<file path="src/rtl/mem_if_pkg.sv">
`default_nettype none
// ============================================================================
// Module      : mem_if_pkg
// Description : Shared constants and request record for the 64-bit
//               single-cycle internal memory interface.
// Contents    : MEM_ADDR_W / MEM_DATA_W / MEM_BE_W widths, CMD_READ /
//               CMD_WRITE encodings, mem_req_t packed request record.
// Revision    : 1.0  initial release
// ============================================================================
package mem_if_pkg;

    localparam int MEM_ADDR_W = 18;
    localparam int MEM_DATA_W = 64;
    localparam int MEM_BE_W   = 8;

    localparam logic CMD_READ  = 1'b1;
    localparam logic CMD_WRITE = 1'b0;

    // Byte enables are active-low: a 0 bit writes that byte.
    typedef struct packed {
        logic                  cmd;
        logic [MEM_ADDR_W-1:0] addr;
        logic [MEM_BE_W-1:0]   be;
        logic [MEM_DATA_W-1:0] data;
    } mem_req_t;

endpackage
`default_nettype wire

</file>
<file path="src/rtl/sync_fifo.sv">
`default_nettype none
// ============================================================================
// Module      : sync_fifo
// Description : Single-clock FIFO, power-of-two depth, show-ahead output
//               (dout is the head entry whenever empty is low).
// Ports       : CLK, RESET (async, active-low)
//               push/din  - write when not full (a push while full is dropped,
//                           even if a pop happens in the same cycle)
//               pop/dout  - remove head when not empty
//               full, empty, count (occupancy, log2(Depth)+1 bits)
// Revision    : 1.0  initial release
// ============================================================================
module sync_fifo #(
    parameter int Width = 8,
    parameter int Depth = 4
) (
    input  logic                     CLK,
    input  logic                     RESET,
    input  logic                     push,
    input  logic                     pop,
    input  logic [Width-1:0]         din,
    output logic [Width-1:0]         dout,
    output logic                     full,
    output logic                     empty,
    output logic [$clog2(Depth):0]   count
);

    localparam int AW = $clog2(Depth);
    localparam logic [AW-1:0] C_PTR_ONE = 1;
    localparam logic [AW:0]   C_CNT_ONE = 1;
    localparam logic [AW:0]   C_DEPTH   = Depth[AW:0];

    logic [Width-1:0] r_mem [Depth];
    logic [AW-1:0]    r_wptr;
    logic [AW-1:0]    r_rptr;
    logic [AW:0]      r_count;
    logic             w_do_push;
    logic             w_do_pop;

    assign full      = (r_count == C_DEPTH);
    assign empty     = (r_count == '0);
    assign count     = r_count;
    assign dout      = r_mem[r_rptr];
    assign w_do_push = push & ~full;
    assign w_do_pop  = pop & ~empty;

    // Storage needs no reset; validity is tracked by the pointers.
    always_ff @(posedge CLK) begin
        if (w_do_push) begin
            r_mem[r_wptr] <= din;
        end
    end

    always_ff @(posedge CLK or negedge RESET) begin
        if (!RESET) begin
            r_wptr  <= '0;
            r_rptr  <= '0;
            r_count <= '0;
        end else begin
            if (w_do_push) begin
                r_wptr <= r_wptr + C_PTR_ONE;
            end
            if (w_do_pop) begin
                r_rptr <= r_rptr + C_PTR_ONE;
            end
            case ({w_do_push, w_do_pop})
                2'b10:   r_count <= r_count + C_CNT_ONE;
                2'b01:   r_count <= r_count - C_CNT_ONE;
                default: r_count <= r_count;
            endcase
        end
    end

endmodule
`default_nettype wire

</file>
<file path="src/rtl/mem_initiator.sv">
`default_nettype none
// ============================================================================
// Module      : mem_initiator
// Description : Requester port for the single-cycle internal memory bus.
//               Core requests are queued, issued strictly in order at up to
//               one per cycle, and read returns land in a response FIFO whose
//               free space is tracked by read credits.
// Ports       : CLK, RESET (async, active-low)
//               REQ_*  - core request valid/ready channel (cmd, addr,
//                        active-low BE, data, tag)
//               MEM_*  - memory strobe/command outputs, DRDY/DI/TI returns
//               RSP_*  - read response valid/ready channel (data, tag)
//               BUSY   - requests queued or reads not yet consumed
//               ERR    - sticky: DRDY seen with no read outstanding
// Revision    : 1.0  initial release
// ============================================================================
module mem_initiator
    import mem_if_pkg::*;
#(
    parameter int TagWidth = 21,
    parameter int ReqDepth = 4,
    parameter int RspDepth = 4
) (
    input  logic                   CLK,
    input  logic                   RESET,
    input  logic                   REQ_VALID,
    output logic                   REQ_READY,
    input  logic                   REQ_CMD,
    input  logic [MEM_ADDR_W-1:0]  REQ_ADDR,
    input  logic [MEM_BE_W-1:0]    REQ_BE,
    input  logic [MEM_DATA_W-1:0]  REQ_DATA,
    input  logic [TagWidth-1:0]    REQ_TAG,
    output logic                   MEM_ACT,
    output logic                   MEM_CMD,
    output logic [MEM_ADDR_W-1:0]  MEM_ADDR,
    output logic [MEM_BE_W-1:0]    MEM_BE,
    output logic [MEM_DATA_W-1:0]  MEM_DO,
    output logic [TagWidth-1:0]    MEM_TO,
    input  logic                   MEM_DRDY,
    input  logic [MEM_DATA_W-1:0]  MEM_DI,
    input  logic [TagWidth-1:0]    MEM_TI,
    output logic                   RSP_VALID,
    input  logic                   RSP_READY,
    output logic [MEM_DATA_W-1:0]  RSP_DATA,
    output logic [TagWidth-1:0]    RSP_TAG,
    output logic                   BUSY,
    output logic                   ERR
);

    localparam int REQ_W = $bits(mem_req_t) + TagWidth;
    localparam int RSP_W = MEM_DATA_W + TagWidth;
    localparam int CW    = $clog2(RspDepth) + 1;
    localparam logic [CW-1:0] C_CRED_MAX = RspDepth[CW-1:0];
    localparam logic [CW-1:0] C_CRED_ONE = 1;
    localparam logic [1:0]    C_MASK_INIT = 2'd2;

    // ------------------------------------------------------------------
    // Request FIFO
    // ------------------------------------------------------------------
    mem_req_t                      w_req_in;
    mem_req_t                      w_head;
    logic [TagWidth-1:0]           w_head_tag;
    logic [REQ_W-1:0]              w_req_din;
    logic [REQ_W-1:0]              w_req_dout;
    logic                          w_req_full;
    logic                          w_req_empty;
    logic [$clog2(ReqDepth):0]     w_req_count;
    logic                          w_req_push;
    logic                          w_issue;
    logic                          w_issue_rd;

    always_comb begin
        w_req_in.cmd  = REQ_CMD;
        w_req_in.addr = REQ_ADDR;
        w_req_in.be   = REQ_BE;
        w_req_in.data = REQ_DATA;
    end

    assign w_req_din              = {w_req_in, REQ_TAG};
    assign {w_head, w_head_tag}   = w_req_dout;
    assign REQ_READY              = ~w_req_full;
    assign w_req_push             = REQ_VALID & ~w_req_full;

    sync_fifo #(
        .Width (REQ_W),
        .Depth (ReqDepth)
    ) u_req_fifo (
        .CLK   (CLK),
        .RESET (RESET),
        .push  (w_req_push),
        .pop   (w_issue),
        .din   (w_req_din),
        .dout  (w_req_dout),
        .full  (w_req_full),
        .empty (w_req_empty),
        .count (w_req_count)
    );

    // ------------------------------------------------------------------
    // Issue: head goes out if it is a write or a read with a free credit.
    // A blocked head stalls everything behind it (strict in-order).
    // ------------------------------------------------------------------
    logic [CW-1:0] r_credits;

    assign w_issue    = ~w_req_empty & ((w_head.cmd == CMD_WRITE) | (r_credits != '0));
    assign w_issue_rd = w_issue & (w_head.cmd == CMD_READ);

    logic                  r_mem_act;
    logic                  r_mem_cmd;
    logic [MEM_ADDR_W-1:0] r_mem_addr;
    logic [MEM_BE_W-1:0]   r_mem_be;
    logic [MEM_DATA_W-1:0] r_mem_do;
    logic [TagWidth-1:0]   r_mem_to;

    // Non-strobe fields hold their last value when nothing issues.
    always_ff @(posedge CLK or negedge RESET) begin
        if (!RESET) begin
            r_mem_act  <= 1'b0;
            r_mem_cmd  <= CMD_WRITE;
            r_mem_addr <= '0;
            r_mem_be   <= '1;
            r_mem_do   <= '0;
            r_mem_to   <= '0;
        end else begin
            r_mem_act <= w_issue;
            if (w_issue) begin
                r_mem_cmd  <= w_head.cmd;
                r_mem_addr <= w_head.addr;
                r_mem_be   <= w_head.be;
                r_mem_do   <= w_head.data;
                r_mem_to   <= w_head_tag;
            end
        end
    end

    assign MEM_ACT  = r_mem_act;
    assign MEM_CMD  = r_mem_cmd;
    assign MEM_ADDR = r_mem_addr;
    assign MEM_BE   = r_mem_be;
    assign MEM_DO   = r_mem_do;
    assign MEM_TO   = r_mem_to;

    // ------------------------------------------------------------------
    // Return capture, startup mask, in-flight tracking, error flag
    // ------------------------------------------------------------------
    logic [1:0] r_mask;
    logic [1:0] r_inflight;
    logic       r_err;
    logic       w_mask_active;
    logic       w_capture;
    logic       w_spurious;
    logic       w_rsp_pop;
    logic       w_rsp_full;
    logic       w_rsp_empty;
    logic [$clog2(RspDepth):0] w_rsp_count;
    logic [RSP_W-1:0]          w_rsp_dout;

    // The mask swallows a return belonging to a read cut off by reset.
    assign w_mask_active = (r_mask != 2'd0);
    assign w_capture     = MEM_DRDY & ~w_mask_active & (r_inflight != 2'd0);
    assign w_spurious    = MEM_DRDY & ~w_mask_active & (r_inflight == 2'd0);
    assign w_rsp_pop     = ~w_rsp_empty & RSP_READY;

    always_ff @(posedge CLK or negedge RESET) begin
        if (!RESET) begin
            r_mask     <= C_MASK_INIT;
            r_inflight <= 2'd0;
            r_err      <= 1'b0;
            r_credits  <= C_CRED_MAX;
        end else begin
            if (w_mask_active) begin
                r_mask <= r_mask - 2'd1;
            end
            if (w_spurious) begin
                r_err <= 1'b1;
            end
            case ({w_issue_rd, w_capture})
                2'b10:   r_inflight <= r_inflight + 2'd1;
                2'b01:   r_inflight <= r_inflight - 2'd1;
                default: r_inflight <= r_inflight;
            endcase
            // Credits mirror free response slots not yet promised to a read.
            case ({w_issue_rd, w_rsp_pop})
                2'b10:   r_credits <= r_credits - C_CRED_ONE;
                2'b01:   r_credits <= (r_credits == C_CRED_MAX) ? r_credits
                                                                : r_credits + C_CRED_ONE;
                default: r_credits <= r_credits;
            endcase
        end
    end

    sync_fifo #(
        .Width (RSP_W),
        .Depth (RspDepth)
    ) u_rsp_fifo (
        .CLK   (CLK),
        .RESET (RESET),
        .push  (w_capture),
        .pop   (w_rsp_pop),
        .din   ({MEM_DI, MEM_TI}),
        .dout  (w_rsp_dout),
        .full  (w_rsp_full),
        .empty (w_rsp_empty),
        .count (w_rsp_count)
    );

    assign RSP_VALID           = ~w_rsp_empty;
    assign {RSP_DATA, RSP_TAG} = w_rsp_dout;
    assign BUSY                = ~w_req_empty | (r_credits != C_CRED_MAX);
    assign ERR                 = r_err;

    // Occupancy and response-full are informational only here.
    logic w_unused_ok;
    assign w_unused_ok = ^{w_req_count, w_rsp_count, w_rsp_full};

endmodule
`default_nettype wire

</file>
<file path="config.mk">
export PLATFORM = asap7
export DESIGN_NAME = mem_initiator
export DESIGN_NICKNAME = d
export VERILOG_FILES = /design/src/rtl/mem_if_pkg.sv /design/src/rtl/sync_fifo.sv /design/src/rtl/mem_initiator.sv
export SDC_FILE = /design/constraint.sdc
export NUM_CORES = 1
export LEC_CHECK = 0
export CAP_MARGIN = 15
export CORE_AREA = 0.8 0.8 30.3 30.5
export CORNER = BC
export DETAILED_ROUTE_END_ITERATION = 10
export DIE_AREA = 0 0 31.1 31.3
export DONT_BUFFER_PORTS = 1
export PLACE_DENSITY = 0.86
export SLEW_MARGIN = 25
export SYNTH_ARGS = -nofsm -noshare
export SYNTH_HDL_FRONTEND = slang
export SYNTH_SLANG_ARGS = --single-unit
</file>
<file path="constraint.sdc">
# times in ps, capacitances in fF
create_clock -name CLK -period 644 [get_ports CLK]
set_clock_uncertainty 20 [all_clocks]
set_input_delay 64.4 -clock CLK [delete_from_list [all_inputs] [get_ports CLK]]
set_output_delay 64.4 -clock CLK [all_outputs]
set_load 1 [all_outputs]
</file>
==> metrics.txt, run 1 <==
Final Hold Viols 0; M4 WL post-DR 1960 um; adder-cell share of the synthesized area 0; post-DR vias/cell 7.66; Worst Path Required 685 ps; Worst Setup SP u_req_fifo.r_rptr[0]; FF-to-FF End MEM_DO[40]; worst reg-to-reg setup slack 171 ps; antenna cells 0; GPL Wtd Cong 0.569; WP data arrival approximately 510 ps; vias 42900; Post-Place Setup Slack 192 ps; synthesized cell area roughly 600 um^2; Slew @ Worst Pin 385 ps; Starting DRT DRC Count 1353; Slew Limit Fails 51; share of cells above drive strength 1 0.294; CTS Buf Count 46; Clock Path Buffers 3; pwr/cell area 18900 nW/um^2; crit start category flop; WS Path Type flop to flop; post-synthesis compound-gate area fraction 0.225; Routed Antenna Nets 0; Hold Path End u_rsp_fifo.count[2]; Gate power share 0.471; worst r2r src u_req_fifo.r_rptr[0]; largest net degree at the start of global routing 125; Worst Hold Class input port to flop; Initial Util 0.675; most frequent cells in the layout 987 x BUFx2, 880 x AO21x1, 795 x NOR2x1; core footprint 868 um^2; vias in the first global route approximately 39000; maxcap violations 0; failing checks slew limit; wire length per cell 2.41 um; RSZ-0062 raised after global routing false; DR top layer M6; minimum clock period 473 ps; Layout Nets ~5500; FILL cells 3302; leakage 380 nW; Tot GR Track Use 0.158; Mapped Avg Cell Area 0.132 um^2; Syn Inst Count 4430; CTS tree built; Tcrit/Tclk final 0.735; Die Height roughly 31 um; DR DRC count 0; Clk pin slew, worst setup/hold paths between 15 and 20 ps; Yosys cell types 29; endpoints failing setup 0; M2 Wirelength around 4400 um; cell count of the worst reg-to-reg path 5; Max VDD drop a little under 0.008 V; Internal Pwr Total 8.21 mW; global route overflow 0; PnR worst setup slack 171 ps; TritonRoute pass-1 iters 6; Max Fclk 2110 MHz; worst skew pair latency 81 ps; combinational family with the most area after synthesis compound AO/OA/AOI/OAI gates; synthesis-to-finish area growth 14.9%; Hold Crit Depth 4; Warnings, synthesis 1; Routed WL about 14000 um; register area share after synthesis 0.480; CTS sink cnt 923; relative slew slack -0.204; num rows between 100 and 150; clock network power share 0.130; number of synthesized register bits 923; XOR/XNOR share of the synthesized area 0.00411; M3 wire length 6740 um; H-tree lvl count 2; die area ~970 um^2; setup TNS 0 ps; status complete, but fails checks; commonest non-fill, non-tap cell in the layout BUFx2; Chip Width 31.1 um; Net Switching 4.49 mW; first-pass GRT wire length 20200 um; switch share 0.353; CP Max Fanout 69; crit end category flop; min-delay src RSP_READY; Flop pwr share 0.398; IO Count 404; clock root cell BUFx8; simple-gate share of the synthesized area 0.214; post-DP HPWL 6760 um; port bufs 0
-- power groups by stage --
stage | Combinational [mW] | Sequential [mW] | Clock [mW]
6_report | 5.99 | 5.06 | 1.66
2_1_floorplan | 4.91 | 5.01 | 0
5_1_grt | 6.19 | 5.11 | 1.71
4_1_cts | 5.76 | 5.03 | 1.65
3_3_place_gp | 5.17 | 5.08 | 0
3_5_place_dp | 5.24 | 5.09 | 0
-- cells in the mapped netlist (all sizes together) --
| cell type | instances | area (um^2) |
|---|---|---|
| XOR2 | 2 | 0.321 |
| AND5 | 63 | 7.35 |
| XNOR2 | 13 | 2.08 |
| OA21 | 136 | 13.9 |
| AND2 | 71 | 6.21 |
| OR4 | 51 | 5.21 |
| OA211 | 190 | 22.2 |
| NAND2 | 403 | 35.3 |
| AOI211 | 4 | 0.700 |
| OA22 | 1 | 0.146 |
| DFFASRHQN | 135 | 51.2 |
| OAI22 | 1 | 0.146 |
| NOR2 | 795 | 69.5 |
| TIEHI | 1 | 0.0437 |
| OAI21 | 6 | 0.700 |
| AO21 | 880 | 77.0 |
| OR2 | 2 | 0.175 |
| AO221 | 63 | 9.58 |
| DFFHQN | 788 | 230 |
| BUF | 346 | 27.6 |
| AND3 | 15 | 1.33 |
| INV | 397 | 17.4 |
| NAND3 | 2 | 0.321 |
| AOI21 | 65 | 7.58 |
-- cell families after synthesis --
group,after synthesis
AND/OR/NAND/NOR,1402
AO/OA/AOI/OAI,1346
flip-flops,923
buffers and inverters,743
XOR/XNOR,15
other,1
-- worst max path at each step --
stage          slack [ps]  cells after the start                       to
5_1_grt               159                      5               MEM_DO[40]
6_report              171                      5               MEM_DO[40]
4_1_cts               185                      5               MEM_DO[45]
3_5_place_dp          192                      5               MEM_DO[36]
3_3_place_gp          196                      5               MEM_DO[27]
2_1_floorplan         390                      8  u_rsp_fifo.r_mem[0][44]
-- repair_timing --
action | in CTS | in global routing
hold buffers | 923 | 59
setup buffers | 0 | 0
hold endpoints to repair | 934 | 88
-- final cells by class --
| class | instances | area (um^2) | area share |
|---|---|---|---|
| Timing Repair Buffer | 1027 | 78.5 | 0.117 |
| Tie cell | 135 | 5.90 | 0.00877 |
| Clock buffer | 71 | 19.4 | 0.0288 |
| Inverter | 397 | 17.4 | 0.0259 |
| Sequential cell | 923 | 281 | 0.417 |
| Tap cell | 273 | 7.96 | 0.0118 |
| Multi-Input combinational cell | 2763 | 261 | 0.387 |
| Clock inverter | 14 | 2.26 | 0.00336 |
-- worst max-delay path: stages, from the launching register on --
cell and delay, ps:
DFFASRHQNx1 100, OA211x2 73, OAI21x1 12, BUFx3 61, AND3x2 106, AO221x2 51
-- registers in the layout (all words and copies together) (netlist names), 3 cells and up --
signal and flops:
u_rsp_fifo.count 3, MEM_BE 8, u_rsp_fifo.r_mem 340, MEM_DO 64, MEM_TO 21, r_credits 3, MEM_ADDR 18, u_req_fifo.count 3
u_req_fifo.r_mem 448
-- per-layer routing --
metal / track usage / vias up
M1: - / 16100
M5: 0.0342 / 2
M4: 0.0464 / 440
M3: 0.333 / 3567
M2: 0.359 / 22800
M7: 0 / -
M6: 0 / 0
-- through the flow --
stage               instances  power [mW]  instance area (um^2)  utilization  hold WS (ps)
finish                   5603        12.7                   673        0.776          2.79
global route             5603        13.0                   673        0.776        0.0186
CTS                      5536        12.4                   666        0.768         -35.6
detailed placement       4528        10.3                   577        0.665          19.2
global placement         4528        10.3                   577        0.665          18.9
floorplan                4564        9.92                   591            -          17.1
Power figures use the tool's default switching activity.
==> run 2: changes to the inputs <==
CORE_AREA = 0.8 0.8 31.4 31.6   (was 0.8 0.8 30.3 30.5)
DIE_AREA = 0 0 32.2 32.4   (was 0 0 31.1 31.3)
PLACE_DENSITY = 0.81   (was 0.86)
clock period = 470 ps   (was 644 ps; I/O delays follow)
==> metrics.txt, run 2 (synthesized netlist as in run 1, its figures left out) <==
failing checks setup timing; crit end category primary output; Max VDD drop 0.00912 V (+16%); Layout Utilization 0.746 (-0.0293); CP bufs+invs 3 (+2); CTS Buf Count 46 (unchanged); relative slew slack 0.0897 (+0.294); Design Area, Final 702 um^2 (+4.3%); H-tree lvl count 2 (unchanged); largest net degree at the start of global routing 213 (+70%); vias in the first global route 38400 (-0.50%); Starting DRT DRC Count 1014 (-25%); M2 Wirelength 4620 um (+6.0%); core footprint 941 um^2 (+8.4%); GPL Wtd Cong 0.567 (-0.47%); Die Height 32.4 um (+3.5%); Register Area 281 um^2 (unchanged); WP data arrival 459 ps (-55 ps); Post-DP Area 580 um^2 (+0.49%); antenna cells 0 (unchanged); die area 1040 um^2 (+7.2%); pwr/cell area 25200 nW/um^2 (+34%); WS Path Type flop to primary output; endpoints failing setup 24 (+24); Layout Nets 5897 (+7.3%); Initial Util 0.622 (-0.0524); CP Max Fanout 115 (+67%); minimum clock period 526 ps; maxcap violations 0 (unchanged); Critical-path top delay cell DFFASRHQNx1; commonest non-fill, non-tap cell in the layout BUFx2; post-DR vias/cell 7.44 (-2.9%); post-DP HPWL 7150 um (+5.8%); global route overflow 0 (unchanged); Max Fclk 1900 MHz; Worst Path Required 403 ps (-282 ps); Hold WS 3.24 ps (+0.449 ps); PnR Total Power 17.7 mW (+39%); vias 44800 (+4.3%); Cell Chain, Critical Path BUFx24, BUFx24, BUFx16f, NAND2x1, OA211x2, AO21x1; Slew Limit Fails 0 (-100%); CTS tree built; Tcrit/Tclk final 1.12; crit start category flop; worst skew pair latency 81 ps (about the same); most frequent cells in the layout 1374 x BUFx2, 880 x AO21x1, 795 x NOR2x1; Chip Width 32.2 um (+3.5%); Post-Layout Cell Count 6018 (+7.4%); Reg with most FFs u_req_fifo.r_mem; clock root cell BUFx8; DR DRC count 0 (unchanged); IO Count 404 (unchanged); leakage 398 nW (+4.7%); CTS sink cnt 923 (unchanged); status complete, but fails checks; delay-heaviest family, CP buffers and inverters; num rows 114 (+4.6%); TritonRoute pass-1 iters 5 (-1); Clk pin slew, worst setup/hold paths 20 ps (+5 ps); PnR worst setup slack -56.3 ps (-227 ps); synthesis-to-finish area growth 19.9%; Worst Hold Class input port to flop; first-pass GRT wire length 20200 um (-0.15%); FILL cells 3715 (+13%); Max stage delay on crit path 62 ps (-44 ps); Routed WL 14300 um (+5.4%); Final Hold Viols 0 (unchanged); share of cells above drive strength 1 0.344 (+0.0495); Slew @ Worst Pin 291 ps (-94.1 ps); M4 WL post-DR 1940 um (-0.72%); wire length per cell 2.37 um (-1.9%); Placed Cells 4561 (+0.73%); M3 wire length 7300 um (+8.2%); Clock Path Buffers 3 (unchanged); port bufs 0 (unchanged); footprint of the multi-input gates 261 um^2 (unchanged); max FFs per register 448 (unchanged); Routed Antenna Nets 0 (unchanged); Tot GR Track Use 0.147 (-0.0111); cell repeated most along the worst path BUFx24
[run 2: what timing repair did]
| item | 4_1_cts | 5_1_grt |
|---|---|---|
| setup buffers | 0 | 0 |
| hold buffers | 930 | 436 |
| endpoints found under the hold margin | 939 | 323 |
[run 2: area by class of cell]
type,instances,area share
Multi-Input combinational cell,2763,0.371
Clock buffer,72,0.0272
Sequential cell,923,0.400
Timing Repair Buffer,1429,0.154
Tie cell,135,0.00841
Tap cell,286,0.0119
Inverter,397,0.0248
Clock inverter,13,0.00189
[run 2: final timing paths]
path	slack, ps	cells after the start	start	endpoint
hold / removal	3	5	MEM_DI[19]	u_rsp_fifo.r_mem[1][40]
max in group asynchronous	314	5	RESET	MEM_BE[3]
min in group asynchronous	13	5	RESET	MEM_DO[19]
setup / recovery	-56	6	u_rsp_fifo.r_rptr[1]	RSP_DATA[57]
hold reg to reg	19	1	MEM_CMD	MEM_CMD
setup reg to reg	109	6	u_req_fifo.r_rptr[1]	MEM_TO[1]
[run 2: power breakdown]
| group | leakage, nW | switching (mW) | internal, mW | total (mW) |
|---|---|---|---|---|
| sequential | 137 | 1.18 | 5.74 | 6.93 |
| clock | 19.7 | 1.06 | 1.16 | 2.22 |
| combinational | 241 | 4.01 | 4.55 | 8.57 |
| total | 398 | 6.25 | 11.5 | 17.7 |
[run 2: metal layers]
layer	up-vias	GRT usage
M1	17000	-
M2	23700	0.331
M3	3695	0.311
M4	407	0.0504
M5	2	0.0248
M6	0	0
M7	-	0
[run 2: worst register-to-register path, stage delays in order (launching register included)]
cell and delay, ps:
DFFASRHQNx1 62, BUFx6f 33, BUFx6f 66, BUFx16f 72, NAND2x1 48, AND5x1 33, AO221x1 17
[run 2: metrics by stage]
stage                     setup slack (ps)  TNS (ps)
after floorplan                        223         0
after global placement                 134         0
after detailed placement               130         0
after CTS                             41.2         0
after global routing                 -17.5      -147
final                                -56.3      -741
==> run 3: changes to the inputs <==
CORE_AREA = 0.8 0.8 33 33.2   (was 0.8 0.8 31.4 31.6)
DIE_AREA = 0 0 33.8 34   (was 0 0 32.2 32.4)
PLACE_DENSITY = 0.77   (was 0.81)
TNS_END_PERCENT = 50   (was unset)
clock period = 460 ps   (was 470 ps; I/O delays follow)
==> metrics.txt, run 3 (synthesized netlist as in run 1, its figures left out) <==
WS Path Type flop to primary output; worst r2r src u_req_fifo.r_rptr[1]; IO Count 404 (unchanged); Tot GR Track Use 0.131 (-0.0165); core footprint 1030 um^2 (+9.9%); post-DP HPWL 7050 um (-1.4%); largest net degree at the start of global routing 132 (-38%); GPL Wtd Cong 0.554 (-2.2%); Critical-path top delay cell DFFASRHQNx1; TritonRoute pass-1 iters 5 (unchanged); Hold Crit Depth 6 (+1); global route overflow 0 (unchanged); Routed Antenna Nets 0 (unchanged); Slew @ Worst Pin 194 ps (-97.2 ps); share of cells above drive strength 1 0.351 (+0.00702); CTS Buf Count 47 (+2.2%); leakage 401 nW (+0.74%); DR DRC count 0 (unchanged); post-DR vias/cell 7.28 (-2.2%); FF-to-FF End MEM_DO[40]; CTS tree built; Die Height 34 um (+4.9%); Worst Path Required 394 ps (-9 ps); worst reg-to-reg setup slack 106 ps (-3 ps); Reg with most FFs u_req_fifo.r_mem; vias in the first global route 38000 (-1.1%); Chip Width 33.8 um (+5.0%); WP data arrival 333 ps (-127 ps); pwr/cell area 25500 nW/um^2 (+1.1%); Worst Hold Class input port to flop; endpoints failing setup 0 (-100%); antenna cells 0 (unchanged); Max stage delay on crit path 65 ps (+3 ps); CP bufs+invs 2 (-1); status completed; global-route track usage on M3 0.273 (-0.0373); Layout Nets 5959 (+1.1%); Layout Utilization 0.684 (-0.0622); max FFs per register 448 (unchanged); synthesis-to-finish area growth 20.8%; vias 44300 (-1.0%); wire length per cell 2.29 um (-3.2%); PnR Total Power 18.0 mW (+1.9%); H-tree lvl count 2 (unchanged); RSZ-0062 raised after global routing false; CP Max Fanout 72 (-37%); delay-heaviest family, CP buffers and inverters; relative slew slack 0.394 (+0.304); num rows 119 (+4.4%); worst skew pair latency 85 ps (+4 ps); minimum clock period between 300 and 400 ps; Starting DRT DRC Count 987 (-2.7%); FILL cells 4351 (+17%); Cell Chain, Critical Path BUFx6f, BUFx3, NAND2x1, OA211x2, AO21x1; grt M2 use 0.292 (-0.0397); Max VDD drop 0.0109 V (+19%); critical path endpoint RSP_DATA[43]; Tcrit/Tclk final 0.867; Max Fclk 2510 MHz; port bufs 0 (unchanged); die area 1150 um^2 (+10%); maxcap violations 0 (unchanged); Final Hold Viols 0 (unchanged); commonest non-fill, non-tap cell in the layout BUFx2; Routed WL 14000 um (-2.0%); first-pass GRT wire length 19800 um (-2.0%); most frequent cells in the layout 1427 x BUFx2, 880 x AO21x1, 795 x NOR2x1; Clk pin slew, worst setup/hold paths 17 ps (-3 ps); Initial Util 0.566 (-0.0562); Clock Path Buffers 3 (unchanged); crit end category primary output; crit start category flop; M4 usage 0.0477 (-0.00269); CTS sink cnt 923 (unchanged); Slew Limit Fails 0 (unchanged); Worst Setup SP u_rsp_fifo.r_rptr[1]; GRT busiest layer M2; setup TNS 0 ps (+741 ps); cell count of the worst reg-to-reg path 6 (unchanged); clock root cell BUFx8; Crit. path cell count 5 (-1)
[run 3: metal layers]
layer / routed length [um] / vias up
M7: 0 / -
M4: 1770 / 407
M2: 4690 / 23500
M5: 442 / 2
M3: 7070 / 3356
M6: 0 / 0
M1: - / 17100
[run 3: worst min-delay path by stage]
stage,slack (ps),from,to
after global placement,18,RESET,MEM_DO[25]
after global routing,0.5,REQ_ADDR[8],u_req_fifo.r_mem[2][101]
after floorplan,0.2,RESET,MEM_BE[0]
final,7,REQ_ADDR[11],u_req_fifo.r_mem[2][104]
after CTS,-61,REQ_TAG[16],u_req_fifo.r_mem[1][16]
after detailed placement,16,RESET,MEM_DO[25]
[run 3: power breakdown]
group,switching [mW],leakage [nW],total (mW),internal [mW]
clock,1.11,19.3,2.25,1.14
combinational,4.06,245,8.73,4.67
sequential,1.19,137,7.06,5.87
total,6.36,401,18.0,11.7
[run 3: metrics by stage]
step	instances	setup slack (ps)	area [um^2]	hold slack [ps]
6_report	6092	61.2	708	6.53
5_1_grt	6092	52.8	708	0.538
4_1_cts	5608	83.3	672	-61.2
3_5_place_dp	4587	142	583	16.2
3_3_place_gp	4585	144	582	17.8
2_1_floorplan	4564	213	591	0.208
[run 3: layout make-up]
cell class | instances | area (um^2) | area share
tie | 135 | 5.90 | 0.00835
tap | 298 | 8.69 | 0.0123
sequential | 923 | 281 | 0.397
timing repair buffer | 1490 | 113 | 0.160
inverter | 397 | 17.4 | 0.0246
multi-input combinational | 2763 | 261 | 0.368
clock buffer | 76 | 18.5 | 0.0262
clock inverter | 10 | 1.97 | 0.00278
[run 3: worst register-to-register path: stages (launching register included)]
cell	delay (ps)
DFFASRHQNx1	69
BUFx6f	27
BUFx16f	19
BUFx16f	89
NAND2x1	63
AND5x1	32
AO221x2	18
[run 3: what timing repair did]
item	in CTS	in global routing
setup buffers	0	0
endpoints found under the setup margin	0	0
hold endpoints to repair	940	356
hold buffers	935	482
